File: src/rtl/punct_encoder.sv
`default_nettype none
// ============================================================================
// Module      : punct_encoder
// Description : K=7 (133/171 octal) convolutional encoder with 802.11a
//               puncturing (1/2, 2/3, 3/4) on an AXI-Stream beat interface.
//               A single output register sits between the streams.
//               Optional tail-bit check enabled by the macro
//               PUNCT_ENCODER_TAIL_CHECK_EN (default: disabled, tail_err = 0).
// Revision    : 1.0 - initial release
// ============================================================================
module punct_encoder #(
    parameter int WIDTH = 24
) (
    input  logic                 aclk,
    input  logic                 areset,
    input  logic [WIDTH-1:0]     s_axis_tdata,
    input  logic [3:0]           s_axis_tuser,
    input  logic                 s_axis_tvalid,
    input  logic                 s_axis_tlast,
    output logic                 s_axis_tready,
    output logic [2*WIDTH-1:0]   m_axis_tdata,
    output logic [3:0]           m_axis_tuser,
    output logic                 m_axis_tvalid,
    output logic                 m_axis_tlast,
    input  logic                 m_axis_tready,
    output logic                 tail_err
);

    // 802.11a SIGNAL-field rate codes
    localparam logic [3:0] RATE_6M  = 4'b1011;
    localparam logic [3:0] RATE_9M  = 4'b1111;
    localparam logic [3:0] RATE_12M = 4'b1010;
    localparam logic [3:0] RATE_18M = 4'b1110;
    localparam logic [3:0] RATE_24M = 4'b1001;
    localparam logic [3:0] RATE_36M = 4'b1101;
    localparam logic [3:0] RATE_48M = 4'b1000;
    localparam logic [3:0] RATE_54M = 4'b1100;

    localparam logic [1:0] MODE_R12 = 2'd0;
    localparam logic [1:0] MODE_R23 = 2'd1;
    localparam logic [1:0] MODE_R34 = 2'd2;

    localparam int PAIRS    = WIDTH / 2;
    localparam int TRIPLETS = WIDTH / 3;

    // r_state[0] holds the most recent input bit, r_state[5] the oldest
    logic [5:0]           r_state;
    logic [5:0]           w_next_state;
    logic [1:0]           w_mode;
    logic [WIDTH-1:0]     w_a;
    logic [WIDTH-1:0]     w_b;
    logic [2*WIDTH-1:0]   w_coded;
    logic                 w_accept;

    assign s_axis_tready = !m_axis_tvalid || m_axis_tready;
    assign w_accept      = s_axis_tvalid && s_axis_tready;

    // Map the rate code to a puncturing mode; unknown codes fall back to 1/2
    always_comb begin
        w_mode = MODE_R12;
        case (s_axis_tuser)
            RATE_6M, RATE_12M, RATE_24M:           w_mode = MODE_R12;
            RATE_48M:                              w_mode = MODE_R23;
            RATE_9M, RATE_18M, RATE_36M, RATE_54M: w_mode = MODE_R34;
            default:                               w_mode = MODE_R12;
        endcase
    end

    // Run the mother code over every input bit, oldest (bit 0) first
    always_comb begin : conv
        logic [5:0] v_sr;
        v_sr = r_state;
        w_a  = '0;
        w_b  = '0;
        for (int i = 0; i < WIDTH; i++) begin
            w_a[i] = s_axis_tdata[i] ^ v_sr[1] ^ v_sr[2] ^ v_sr[4] ^ v_sr[5];
            w_b[i] = s_axis_tdata[i] ^ v_sr[0] ^ v_sr[1] ^ v_sr[2] ^ v_sr[5];
            v_sr   = {v_sr[4:0], s_axis_tdata[i]};
        end
        w_next_state = v_sr;
    end

    // Puncture the A/B streams into an LSB-aligned word, unused bits zero
    always_comb begin
        w_coded = '0;
        case (w_mode)
            MODE_R23: begin
                for (int p = 0; p < PAIRS; p++) begin
                    w_coded[3*p]     = w_a[2*p];
                    w_coded[3*p + 1] = w_b[2*p];
                    w_coded[3*p + 2] = w_a[2*p + 1];
                end
            end
            MODE_R34: begin
                for (int t = 0; t < TRIPLETS; t++) begin
                    w_coded[4*t]     = w_a[3*t];
                    w_coded[4*t + 1] = w_b[3*t];
                    w_coded[4*t + 2] = w_a[3*t + 1];
                    w_coded[4*t + 3] = w_b[3*t + 2];
                end
            end
            default: begin
                for (int i = 0; i < WIDTH; i++) begin
                    w_coded[2*i]     = w_a[i];
                    w_coded[2*i + 1] = w_b[i];
                end
            end
        endcase
    end

    // Output register and encoder state; a tlast beat restarts from zero state
    always_ff @(posedge aclk or posedge areset) begin
        if (areset) begin
            r_state       <= '0;
            m_axis_tvalid <= 1'b0;
            m_axis_tlast  <= 1'b0;
            m_axis_tdata  <= '0;
            m_axis_tuser  <= '0;
        end else if (w_accept) begin
            r_state       <= s_axis_tlast ? 6'd0 : w_next_state;
            m_axis_tvalid <= 1'b1;
            m_axis_tlast  <= s_axis_tlast;
            m_axis_tdata  <= w_coded;
            m_axis_tuser  <= s_axis_tuser;
        end else if (m_axis_tready) begin
            m_axis_tvalid <= 1'b0;
        end
    end

`ifdef PUNCT_ENCODER_TAIL_CHECK_EN
    logic r_tail_err;

    // Sticky flag: a packet must end with six zero tail bits
    always_ff @(posedge aclk or posedge areset) begin
        if (areset) begin
            r_tail_err <= 1'b0;
        end else if (w_accept && s_axis_tlast && (|s_axis_tdata[WIDTH-1:WIDTH-6])) begin
            r_tail_err <= 1'b1;
        end
    end

    assign tail_err = r_tail_err;
`else
    assign tail_err = 1'b0;
`endif

endmodule
`default_nettype wire

File: config.mk
export PLATFORM = ihp-sg13g2
export DESIGN_NAME = punct_encoder
export DESIGN_NICKNAME = d
export VERILOG_FILES = /design/src/rtl/punct_encoder.sv
export SDC_FILE = /design/constraint.sdc
export NUM_CORES = 1
export LEC_CHECK = 0
export ABC_AREA = 1
export BUFFER_PORTS_ARGS = -buffer_cell sg13g2_buf_1
export CAP_MARGIN = 20
export CORE_ASPECT_RATIO = 1.75
export CORE_MARGIN = 17
export CORE_UTILIZATION = 58
export CTS_BUF_LIST = sg13g2_buf_4 sg13g2_buf_8 sg13g2_buf_16
export DETAILED_ROUTE_END_ITERATION = 8
export PLACE_DENSITY = 0.8
export SLEW_MARGIN = 20
export SYNTH_ARGS = -nofsm -noshare
export SYNTH_HDL_FRONTEND = slang
export SYNTH_SLANG_ARGS = --single-unit
File: constraint.sdc
create_clock -name aclk -period 1.7 [get_ports aclk]
set_clock_uncertainty 0.05 [all_clocks]
set_input_delay 0.17 -clock aclk [delete_from_list [all_inputs] [get_ports aclk]]
set_output_delay 0.17 -clock aclk [all_outputs]
set_load 0.05 [all_outputs]
Yosys cells after proc, flatten, opt, wreduce, memory -nomap -nowiden:

Memory sizes are Yosys's and may differ from the RTL's.
Index checks and enable logic that the tools add are counted.

* add/subtract/negate cells: 0
* multiply operators: 0
* div/mod/pow operators: 0
* magnitude comparators: 0
* eq/ne operators: 2
* shift operators: 0
* muxes and demuxes: 6
* bitwise logic cells: 192
* reduce and logical (&&, ||, !) cells: 5

Operators with widths (count)
* $xor A1 B1 Y1: 192
* $pmux W32 S2: 1
* $mux W12: 1
* $pmux W4 S2: 1
* $mux W6: 1
* $eq A2 B1 Y1 const B: 1
* $eq A2 B2 Y1 const B: 1
* $mux W1: 2
* $reduce_bool A2 Y1: 1
* $reduce_or A2 Y1: 1
* $logic_and A1 B1 Y1: 1
* $logic_not A1 Y1: 1
* $logic_or A1 B1 Y1: 1

* register bits: 60
* bits in latches: 0
* bits in writable memories: 0
* memory bits (read-only): 32
* bits of input ports: 33
* output and inout bits: 56
* logic and storage cells: 211
* memories kept: 1

Memory list
* (no name shown): words 16, bits a word 2, rd ports 1, clocked after Yosys merged registers in 0, wr ports 0, line 61 `case (s_axis_tuser)`

Depth between registers and ports, before layout:

Gate-level depths: netlist (run 1).

* depth in word-level cells: 5
* depth in mapped cells: 12

Least setup slack after synthesis (run 1):

No wires, ideal clock.

* path type: reg-to-reg
* from: reg m_axis_tvalid
* to: reg m_axis_tdata[29]
* setup time: 119 ps
* arrival: 1155 ps
* slack: 376 ps
* stages on the path, launching flop included: 8
* buffers on the path: 2
* cell sequence: dfrbpq_1 nand2b_1 nand2_2 inv_2 buf_4 buf_1 nor2_1 nor2_1

* cells in the longest elaborated chain, start to end: 3

RTL lines
* start, declared: line 23 `output logic m_axis_tvalid,`
* start signal, assigned: line 115 `m_axis_tvalid <= 1'b0;`
* start signal, assigned: line 121 `m_axis_tvalid <= 1'b1;`
* start signal, assigned: line 126 `m_axis_tvalid <= 1'b0;`
* $logic_not A1 Y1: line 55 `assign s_axis_tready = !m_axis_tvalid || m_axis_tready;`
* $logic_or A1 B1 Y1: line 55
* net s_axis_tready: line 20 `output logic s_axis_tready,`
* $logic_and A1 B1 Y1: line 56 `assign w_accept = s_axis_tvalid && s_axis_tready;`
* end signal, assigned: line 123 `m_axis_tdata <= w_coded;`
* end, declared: line 21 `output logic [2*WIDTH-1:0] m_axis_tdata,`

The timed path passes the listed nets, and every way through them passes these cells.
A chain may end at the register's enable or synchronous reset.

Final worst setup path (run 1):

* from: reg m_axis_tvalid
* to: reg m_axis_tdata[0]

* cells in the longest elaborated chain, start to end: 3

RTL lines (line)
* $logic_not A1 Y1: 55
* $logic_or A1 B1 Y1: 55
* $logic_and A1 B1 Y1: 56

No other way between the ends.

==> out/results.ini, run 1 <==
[run_status]
status=finished, violations left
failed_checks=fanout limit

[power_and_ir_drop]
power.total_mw=5.66
powerDensity_nw_per_um2=572
p_leak_nw=314
ir_worst_vdd_mv=6.16

[die]
dieHeight_um=195
fp.dieW_um=126
die_area_sq_um=24500
io_pins=89
well_tap_count=0
placementRows=41
start_util_pct=60.4
core_area_sq_um=14100

[layout]
fill_cells=760
stdcell_count=831
drive_gt1_share_pct=6.50
area_growth_pct=15.8
multi_input_area_sq_um=4860
regArea_sq_um=2940
fin_nets=862
antenna_cells=0

[route]
first_iter_violations=356
wirelength_um=19900
dr_wl_metal4_um=2370
metal2Wirelength_um=9710
drc=0
firstDrtPassIters=5
route.metal3.wl_um=7830
antenna_left=0
routedWlPerCell_um=23.9
vias=5109
vias_per_cell=6.15

[sta]
tns_ps=0
relSlewSlack_pct=90.2
slew_viol_final=0
rsz0062_at_grt=false
fin_hold_ws_ps=38.8
fanout_violations=1
period_minus_slack_ps=1330
post-route-period-util_pct=78.4
worst_pin_slew_ps=246
fmax_mhz=750
final-setup-viol-count=0
hold_viol=0

[yosys]
synth_top_area_share_pct=34.4
synthCells=711
synth_common_cells=nand2_1, nand3_1, nor2_1, dfrbpq_1, inv_1
yosysMostFrequentCell=nand2_1
synth_seq_cells=60
yosys.area.top_type=dfrbpq_1
seq_area_frac_synth_pct=34.4
synth_area_sq_um=8540
yosysWarnings=1
ys.flop_type=dfrbpq_1
synth_cell_types=26
syn_avg_cell_area_sq_um=12.0
syn-num-nets=744
yosys-top-cells-area=dfrbpq_1, nand2_1, nand3_1, nor2_1, xnor2_1

[flow_run]
cap_viol_max_count=0

[place]
port-buffer-count=87
dp.cells=810
dpl.hpwl_um=16400
gp_congestion=0.504

[setup_path]
ff2ff_path_depth=9
startpoint_type=flip-flop
cp.required_ps=1820
endpoint=m_axis_tdata[0]
critPathMaxFanout=8
worstSetupStartpoint=m_axis_tvalid
criticalPathCategory=flip-flop to flip-flop
worstSetupEndpointType=flip-flop
r2r-start=m_axis_tvalid
worstPathArrival_ps=1450
r2r_setup_slack_ps=370
regToRegEndpoint=m_axis_tdata[0]

[clock_network]
cts_resized=0
clk_pin_slew_ps=30
cts_hold_buf=0
cts_setup_buffers=0
clk_path_buf_depth=2
tritoncts=done
clock-sinks=60
ctsHtreeMaxLevel=4
cts_buffers=17
root_buffer=buf_8
clk_latency_ps=290

[global_route]
grt_start_max_net_pins=17
grt_pass1_wl_um=31800
grt.overflow.total=0
globalRouteTotalUtil_pct=11.5
first_global_vias=4881
antenna_found_initial=0

[min_path]
hp-class=input pin to flip-flop

-- flip-flops by register name (all words and copies together) (netlist names) --
register	cells
r_state	6
m_axis_tlast	1
m_axis_tdata	48
m_axis_tuser	4
m_axis_tvalid	1
-- worst max-delay path: stages, from the launching register on --
cell      delay (ps)
dfrbpq_1         170
nand2b_1          70
nand2_2           70
inv_2             50
buf_2            110
buf_1            200
buf_1            190
buf_1            170
nor2_1            60
a21oi_1           60
-- logic make-up after synthesis --
logic type | after synthesis | share of synthesized area, %
AOI/OAI and AO/OA | 27 | 2.89
xor gates and xnor gates | 33 | 5.61
buffers and inverters | 84 | 8.65
DFF | 60 | 34.4
muxes | 3 | 0.637
other | 1 | 0.0850
and+or+nand+nor | 503 | 47.7
-- area by class of cell --
| type | count | area share, % |
|---|---|---|
| timing repair buffer | 129 | 9.96 |
| clock inverter | 4 | 0.220 |
| multi-input combinational | 566 | 49.1 |
| inverter | 54 | 3.37 |
| clock buffer | 17 | 7.58 |
| tie | 1 | 0.0734 |
| sequential | 60 | 29.7 |
-- stage by stage --
| stage | area, sq um | worst slack (ps) | util [%] |
|---|---|---|---|
| floorplan | 8540 | 220 | - |
| global placement | 9110 | 283 | 64.5 |
| detailed placement | 9120 | 236 | 64.5 |
| CTS | 9890 | 347 | 70.0 |
| global route | 9890 | 232 | 70.0 |
| finish | 9890 | 367 | 70.0 |
-- where the power goes --
part / switching (mW) / internal [mW]
Sequential: 0.0911 / 2.23
Combinational: 1.01 / 0.387
Clock: 0.528 / 1.41
-- worst min-delay path by stage --
stage                           from              end  slack [ps]  cells past startpoint
global route         s_axis_tuser[0]  m_axis_tuser[0]          60                      2
finish              s_axis_tdata[23]       r_state[0]          40                      3
detailed placement      m_axis_tlast     m_axis_tlast         230                      2
floorplan           s_axis_tdata[23]       r_state[0]         220                      2
global placement        m_axis_tlast     m_axis_tlast         230                      2
CTS                 s_axis_tdata[23]       r_state[0]          30                      3
-- metal layers --
layer / global-route usage, % / part of all wire (%) / up-vias
Metal1: - / - / 2554
Metal2: 31.1 / 49 / 2257
Metal3: 15.5 / 39 / 296
Metal4: 1.03 / 12 / 2
Metal5: 0 / 0.0050 / -
-- cells in the final DEF, fill, tap and decap left out --
cell type and instances:
a22oi_1 1, mux2_1 3, buf_16 16, tielo 1, dfrbpq_1 60, buf_1 124
a21oi_1 7, nand2_1 212, inv_1 46, nand3_1 158, inv_4 2, xor2_1 7
xnor2_1 26, nor2b_1 1, nand2_2 18, nand2b_1 20, nor2_2 1, buf_4 2
nor2_1 87, buf_2 1, nand3b_1 2, o21ai_1 19, inv_2 9, nor4_2 1
inv_8 1, buf_8 3, and2_1 3
No activity file was read; power rests on OpenSTA's default activity.
==> run 2, diff against run 1 <==
ABC_AREA = 0   (was 1)
CORE_UTILIZATION = 56   (was 58)
clock period = 1.3 ns   (was 1.7 ns; I/O delays follow)
==> out/results.ini, run 2 <==
[route]
routedWlPerCell_um=26.5  ; +11%
first_iter_violations=425  ; +19%
vias=3567  ; -30%
antenna_left=0  ; unchanged
wirelength_um=15300  ; -23%
drc=0  ; unchanged
vias_per_cell=6.18  ; +0.55%
firstDrtPassIters=5  ; unchanged

[setup_path]
worstSetupEndpointType=flip-flop
max_stage_delay_ps=230  ; +30 ps
cp.required_ps=1420  ; -400 ps
ff2ff_path_depth=6  ; -3
r2r_setup_slack_ps=170  ; -200 ps
criticalPathCategory=flip-flop to flip-flop
cp_slowest_cell=dfrbpq_1
worstPathArrival_ps=1250  ; -200 ps
path_cells=xnor2_1 > buf_1 > xor2_1 > a221oi_1 > a21o_1 > a22oi_1
startpoint_type=flip-flop
critPathMaxFanout=4  ; -4

[sta]
rsz0062_at_grt=false
slew_viol_final=0  ; unchanged
fmax_mhz=882  ; +18%
worst_slack_ps=166  ; -201 ps
fanout_violations=1  ; unchanged
post-route-period-util_pct=87.2  ; +8.8 points
worst_pin_slew_ps=240  ; -5.81 ps
hold_viol=0  ; unchanged
final-setup-viol-count=0  ; unchanged
relSlewSlack_pct=90.4  ; +0.23 points
period_minus_slack_ps=1130  ; -199 ps

[yosys]
synth_area_sq_um=6910  ; -19%
syn-num-nets=454  ; -39%
syn_avg_cell_area_sq_um=16.4  ; +37%
ys.flop_type=dfrbpq_1
synthCells=421  ; -41%
synth_seq_cells=60  ; unchanged
synth_cell_types=22  ; -15%
synth_common_cells=xnor2_1, dfrbpq_1, a22oi_1, inv_1, a21oi_1
synth_top_area_share_pct=42.6  ; +8.2 points
yosysWarnings=1  ; unchanged
yosys.area.top_type=dfrbpq_1
seq_area_frac_synth_pct=42.6  ; +8.2 points
yosysMostFrequentCell=xnor2_1
yosys-top-cells-area=dfrbpq_1, xnor2_1, a22oi_1, a21oi_1, o21ai_1

[die]
dieHeight_um=181  ; -7.0%
well_tap_count=0  ; unchanged
start_util_pct=57.6  ; -2.9 points
core_area_sq_um=12000  ; -15%
io_pins=89  ; unchanged
fp.dieW_um=118  ; -6.2%
die_area_sq_um=21300  ; -13%
placementRows=38  ; -7.3%

[clock_network]
ctsHtreeMaxLevel=4  ; unchanged
clk_path_buf_depth=2  ; unchanged
clk_latency_ps=290  ; about the same
cts_setup_buffers=0  ; unchanged
tritoncts=done
clock-sinks=60  ; unchanged
cts_buffers=17  ; unchanged
root_buffer=buf_8
clk_pin_slew_ps=30  ; about the same
cts_resized=0  ; unchanged
cts_hold_buf=2  ; +2

[layout]
drive_gt1_share_pct=5.37  ; -1.1 points
multi_input_area_sq_um=3350  ; -31%
fill_cells=556  ; -27%
final_common_cell=buf_1
final_cell_mix=buf_1, xnor2_1, a22oi_1, dfrbpq_1, inv_1
area_growth_pct=24.5
antenna_cells=0  ; unchanged
final_cell_area_sq_um=8600  ; -13%
largest_reg_flops=48  ; unchanged
regArea_sq_um=2940  ; about the same
top_regs=m_axis_tdata x48, r_state x6, m_axis_tuser x4
fin_nets=597  ; -31%
largest-register=m_axis_tdata

[global_route]
grt.overflow.total=0  ; unchanged
globalRouteTotalUtil_pct=10.2  ; -1.3 points
grt_start_max_net_pins=17  ; unchanged
first_global_vias=3381  ; -31%
antenna_found_initial=0  ; unchanged
grt_pass1_wl_um=23600  ; -26%

[run_status]
status=finished, violations left
failed_checks=fanout limit

[place]
port-buffer-count=87  ; unchanged
placed_area_sq_um=7730  ; -15%
dpl.hpwl_um=12400  ; -24%
place_worst_setup_slack_ps=-3.45  ; -239 ps
gp_congestion=0.494  ; -2.1%

[min_path]
hold_path_depth=3  ; unchanged
hp-class=input pin to flip-flop

[flow_run]
cap_viol_max_count=0  ; unchanged

[power_and_ir_drop]
power.total_mw=7.75  ; +37%
p_leak_nw=276  ; -12%
switching_power_mw=2.27  ; +39%
powerDensity_nw_per_um2=901  ; +57%
p_comb_share_pct=26.2  ; +1.5 points
ir_worst_vdd_mv=6.32  ; +2.5%
power_frac_clock_pct=33.4  ; -0.9 points
seq_power_share_pct=40.4  ; -0.6 points
p_int_mw=5.48  ; +36%
switching_share_pct=29.2  ; +0.43 points

## run 2: changes by cell type after synthesis, moves of 22 or more
| cell | delta |
|---|---|
| a22oi_1 | +58 |
| a21oi_1 | +22 |
| nor2_1 | -86 |
| nand2_1 | -191 |
| nand3_1 | -156 |
| xnor2_1 | +87 |
## run 2: worst max-delay path: cells and delay by family (launching register included)
| family | cells | cell delay (ps) |
|---|---|---|
| xor gates and xnor gates | 2 | 280 |
| AOI/OAI and AO/OA | 3 | 280 |
| buffers and inverters | 1 | 160 |
| DFF | 1 | 230 |
## run 2: path summary, 6_finish.rpt
check / endpoint / startpoint
worst min-delay path: r_state[1] / s_axis_tdata[22]
worst max register to register: m_axis_tdata[3] / r_state[0]
max in group asynchronous: m_axis_tdata[32] / areset
worst min register to register: m_axis_tdata[2] / m_axis_tdata[2]
min in group asynchronous: m_axis_tdata[47] / areset
worst max-delay path: m_axis_tdata[3] / r_state[0]
## run 2: routing by layer
layer / vias up / wire, um / GRT usage, %
Metal3: 193 / 5570 / 12.5
Metal2: 1615 / 8460 / 30.2
Metal4: 4 / 1220 / 0.0867
Metal5: - / 37 / 0
Metal1: 1755 / - / -
## run 2: metrics by stage
stage / hold slack, ps / instances / util (%) / TNS, ps
global placement: 220 / 543 / 64.5 / 0
floorplan: 177 / 421 / - / 0
CTS: 0.911 / 577 / 71.7 / 0
global route: 8.44 / 577 / 71.7 / 0
detailed placement: 225 / 543 / 64.5 / -3.45
finish: 11.1 / 577 / 71.7 / 0
## run 2: power by group through the flow
stage	clock network (mW)	logic, mW	registers [mW]
after floorplan	0	0.877	3.76
after global placement	0	1.99	3.14
after detailed placement	0	2.01	3.15
after CTS	2.62	2.04	3.13
after global routing	2.72	2.17	3.16
final	2.59	2.03	3.13
## run 2: layout make-up
class	count	share of cell area, %
multi-input cells	282	39.0
flip-flops and latches	60	34.2
repair buffers	162	14.5
clock buffers	17	8.71
inverters	40	2.55
clock inverters	15	0.950
tie cells	1	0.0844
## run 2: kinds of logic (layout without fill, tap and decap cells)
logic type,Yosys count,after routing,share of synthesized area (%)
xor+xnor,118,118,24.8
compound gates,117,117,17.1
buf+inv,78,234,8.80
flops,60,60,42.6
simple gates,41,41,4.99
mux,6,6,1.58
other cells,1,1,0.105
==> run 3, diff against run 2 <==
HOLD_SLACK_MARGIN = 0.08   (was unset)
==> out/results.ini, run 3 (synthesized netlist as in run 2, its figures left out) <==
[run_status]
status=finished, violations left
failed_checks=fanout limit

[setup_path]
cp_common_cell=buf_1
worstPathArrival_ps=1370  ; +120 ps
criticalPathCategory=input pin to flip-flop
cp.required_ps=1410  ; about the same
crit_buf_inv=5  ; +4
critPathMaxFanout=8  ; +4
startpoint_type=input pin
max_stage_delay_ps=360  ; +130 ps
cpLargestDelayFamily=buffers and inverters
path_cells=dlygate4sd3_1 > buf_1 > nor4_2 > buf_8 > buf_1 > buf_1 > a22oi_1 > a22oi_1
cp_slowest_cell=dlygate4sd3_1
worstSetupEndpointType=flip-flop

[global_route]
first_global_vias=3497  ; +3.4%
antenna_found_initial=0  ; unchanged
grt.overflow.total=0  ; unchanged
grt_start_max_net_pins=17  ; unchanged
globalRouteTotalUtil_pct=10.6  ; +0.42 points
grt_pass1_wl_um=24500  ; +4.2%

[power_and_ir_drop]
p_int_mw=5.51  ; +0.40%
ir_worst_vdd_mv=11.4  ; +81%
p_leak_nw=269  ; -2.4%
powerDensity_nw_per_um2=885  ; -1.8%
p_comb_share_pct=26.5  ; +0.3 points
seq_power_share_pct=40.2  ; -0.2 points
switching_power_mw=2.28  ; +0.78%
power_frac_clock_pct=33.3  ; about the same
switching_share_pct=29.3  ; +0.080 points

[layout]
final_common_cell=buf_1
final_cell_mix=buf_1, xnor2_1, a22oi_1, dfrbpq_1, inv_1
area_growth_pct=27.5
largest_reg_flops=48  ; unchanged
largest-register=m_axis_tdata
final_cell_area_sq_um=8800  ; +2.4%
antenna_cells=0  ; unchanged
multi_input_area_sq_um=3350  ; unchanged
fin_util_pct=73.4  ; +1.7 points
fill_cells=535  ; -3.8%
drive_gt1_share_pct=6.10  ; +0.73 points
stdcell_count=590  ; +2.3%
fin_nets=610  ; +2.2%
regArea_sq_um=2940  ; unchanged
top_regs=m_axis_tdata x48, r_state x6, m_axis_tuser x4

[min_path]
hp-class=input pin to flip-flop

[flow_run]
cap_viol_max_count=0  ; unchanged

[die]
io_pins=89  ; unchanged
die_area_sq_um=21300  ; unchanged
placementRows=38  ; unchanged
start_util_pct=57.6  ; unchanged
core_area_sq_um=12000  ; unchanged
dieHeight_um=181  ; unchanged
fp.dieW_um=118  ; unchanged
well_tap_count=0  ; unchanged

[clock_network]
clk_path_buf_depth=2  ; unchanged
root_buffer=buf_8
tritoncts=done
ctsHtreeMaxLevel=4  ; unchanged
clock-sinks=60  ; unchanged
clk_pin_slew_ps=30  ; about the same
clk_latency_ps=290  ; about the same
cts_buffers=17  ; unchanged

[sta]
hold_viol=0  ; unchanged
period_minus_slack_ps=1260  ; +123 ps
relSlewSlack_pct=90.5  ; about the same
worst_pin_slew_ps=239  ; -1.83 ps
worst_slack_ps=42.7  ; -123 ps
post-route-period-util_pct=96.7  ; +9.5 points
fanout_violations=1  ; unchanged
rsz0062_at_grt=false
tns_ps=0  ; unchanged
slew_viol_final=0  ; unchanged
fmax_mhz=795  ; -9.8%
final-setup-viol-count=0  ; unchanged

[place]
placed_area_sq_um=7730  ; unchanged
dp.cells=543  ; unchanged
port-buffer-count=87  ; unchanged
gp_congestion=0.494  ; unchanged
place_worst_setup_slack_ps=-3.45  ; unchanged
dpl.hpwl_um=12400  ; unchanged

[route]
firstDrtPassIters=4  ; -1
wirelength_um=15900  ; +4.2%
drc=0  ; unchanged
vias=3694  ; +3.6%
first_iter_violations=446  ; +4.9%
routedWlPerCell_um=27.0  ; +1.9%
vias_per_cell=6.26  ; +1.3%
antenna_left=0  ; unchanged

run 3: cell types whose count changed in the layout (fill, tap and decap cells not counted), sizes merged:
cell	change
buf	+2
dlygate4sd3	+11
run 3: worst reg2reg max path, delay by kind of cell (launching register included):
family / cells / stage delay (ps)
AND/OR/NAND/NOR: 3 / 350
flip-flops: 1 / 180
AO/OA/AOI/OAI: 1 / 70
buffers and inverters: 2 / 360
run 3: metrics by stage:
step | hold slack (ps) | total power [mW]
6_report | 119 | 7.79
5_1_grt | 131 | 8.09
4_1_cts | 101 | 7.81
3_5_place_dp | 225 | 5.16
3_3_place_gp | 220 | 5.13
2_1_floorplan | 177 | 4.64
run 3: area by class of cell:
type,instances,area share [%]
multi-input cells,282,38.1
flip-flops and latches,60,33.4
repair buffers,175,16.5
clock buffers,17,8.51
inverters,40,2.49
clock inverters,15,0.928
tie cells,1,0.0825
run 3: final timing paths:
path                             startpoint          endpoint  slack [ps]  depth (start not counted)
hold / removal             s_axis_tdata[18]        r_state[5]         120                          4
min in group asynchronous            areset  m_axis_tdata[47]         440                          3
max in group asynchronous            areset  m_axis_tdata[32]         370                          5
setup / recovery            s_axis_tuser[0]  m_axis_tdata[15]          40                          8
setup reg to reg              m_axis_tvalid        r_state[2]         150                          6
hold reg to reg             m_axis_tdata[2]   m_axis_tdata[2]         230                          2
run 3: metal layers:
layer | up-vias | part of all wire (%) | GRT usage [%] | wire [um]
Metal5 | - | 0.22 | 0 | 35
Metal3 | 224 | 36 | 12.8 | 5720
Metal1 | 1783 | - | - | -
Metal2 | 1684 | 55 | 31.0 | 8770
Metal4 | 3 | 8.9 | 0.802 | 1410
run 3: timing repair:
action	in CTS	in global routing
resized for setup	0	4
setup buffers	0	2
hold endpoints to repair	14	0
setup endpoints to repair	0	38
hold buffers	13	0
run 3: power groups by stage:
stage | clock (mW) | combinational [mW] | sequential [mW]
floorplan | 0 | 0.877 | 3.76
global placement | 0 | 1.99 | 3.14
detailed placement | 0 | 2.01 | 3.15
CTS | 2.62 | 2.06 | 3.13
global route | 2.72 | 2.20 | 3.16
finish | 2.59 | 2.06 | 3.13
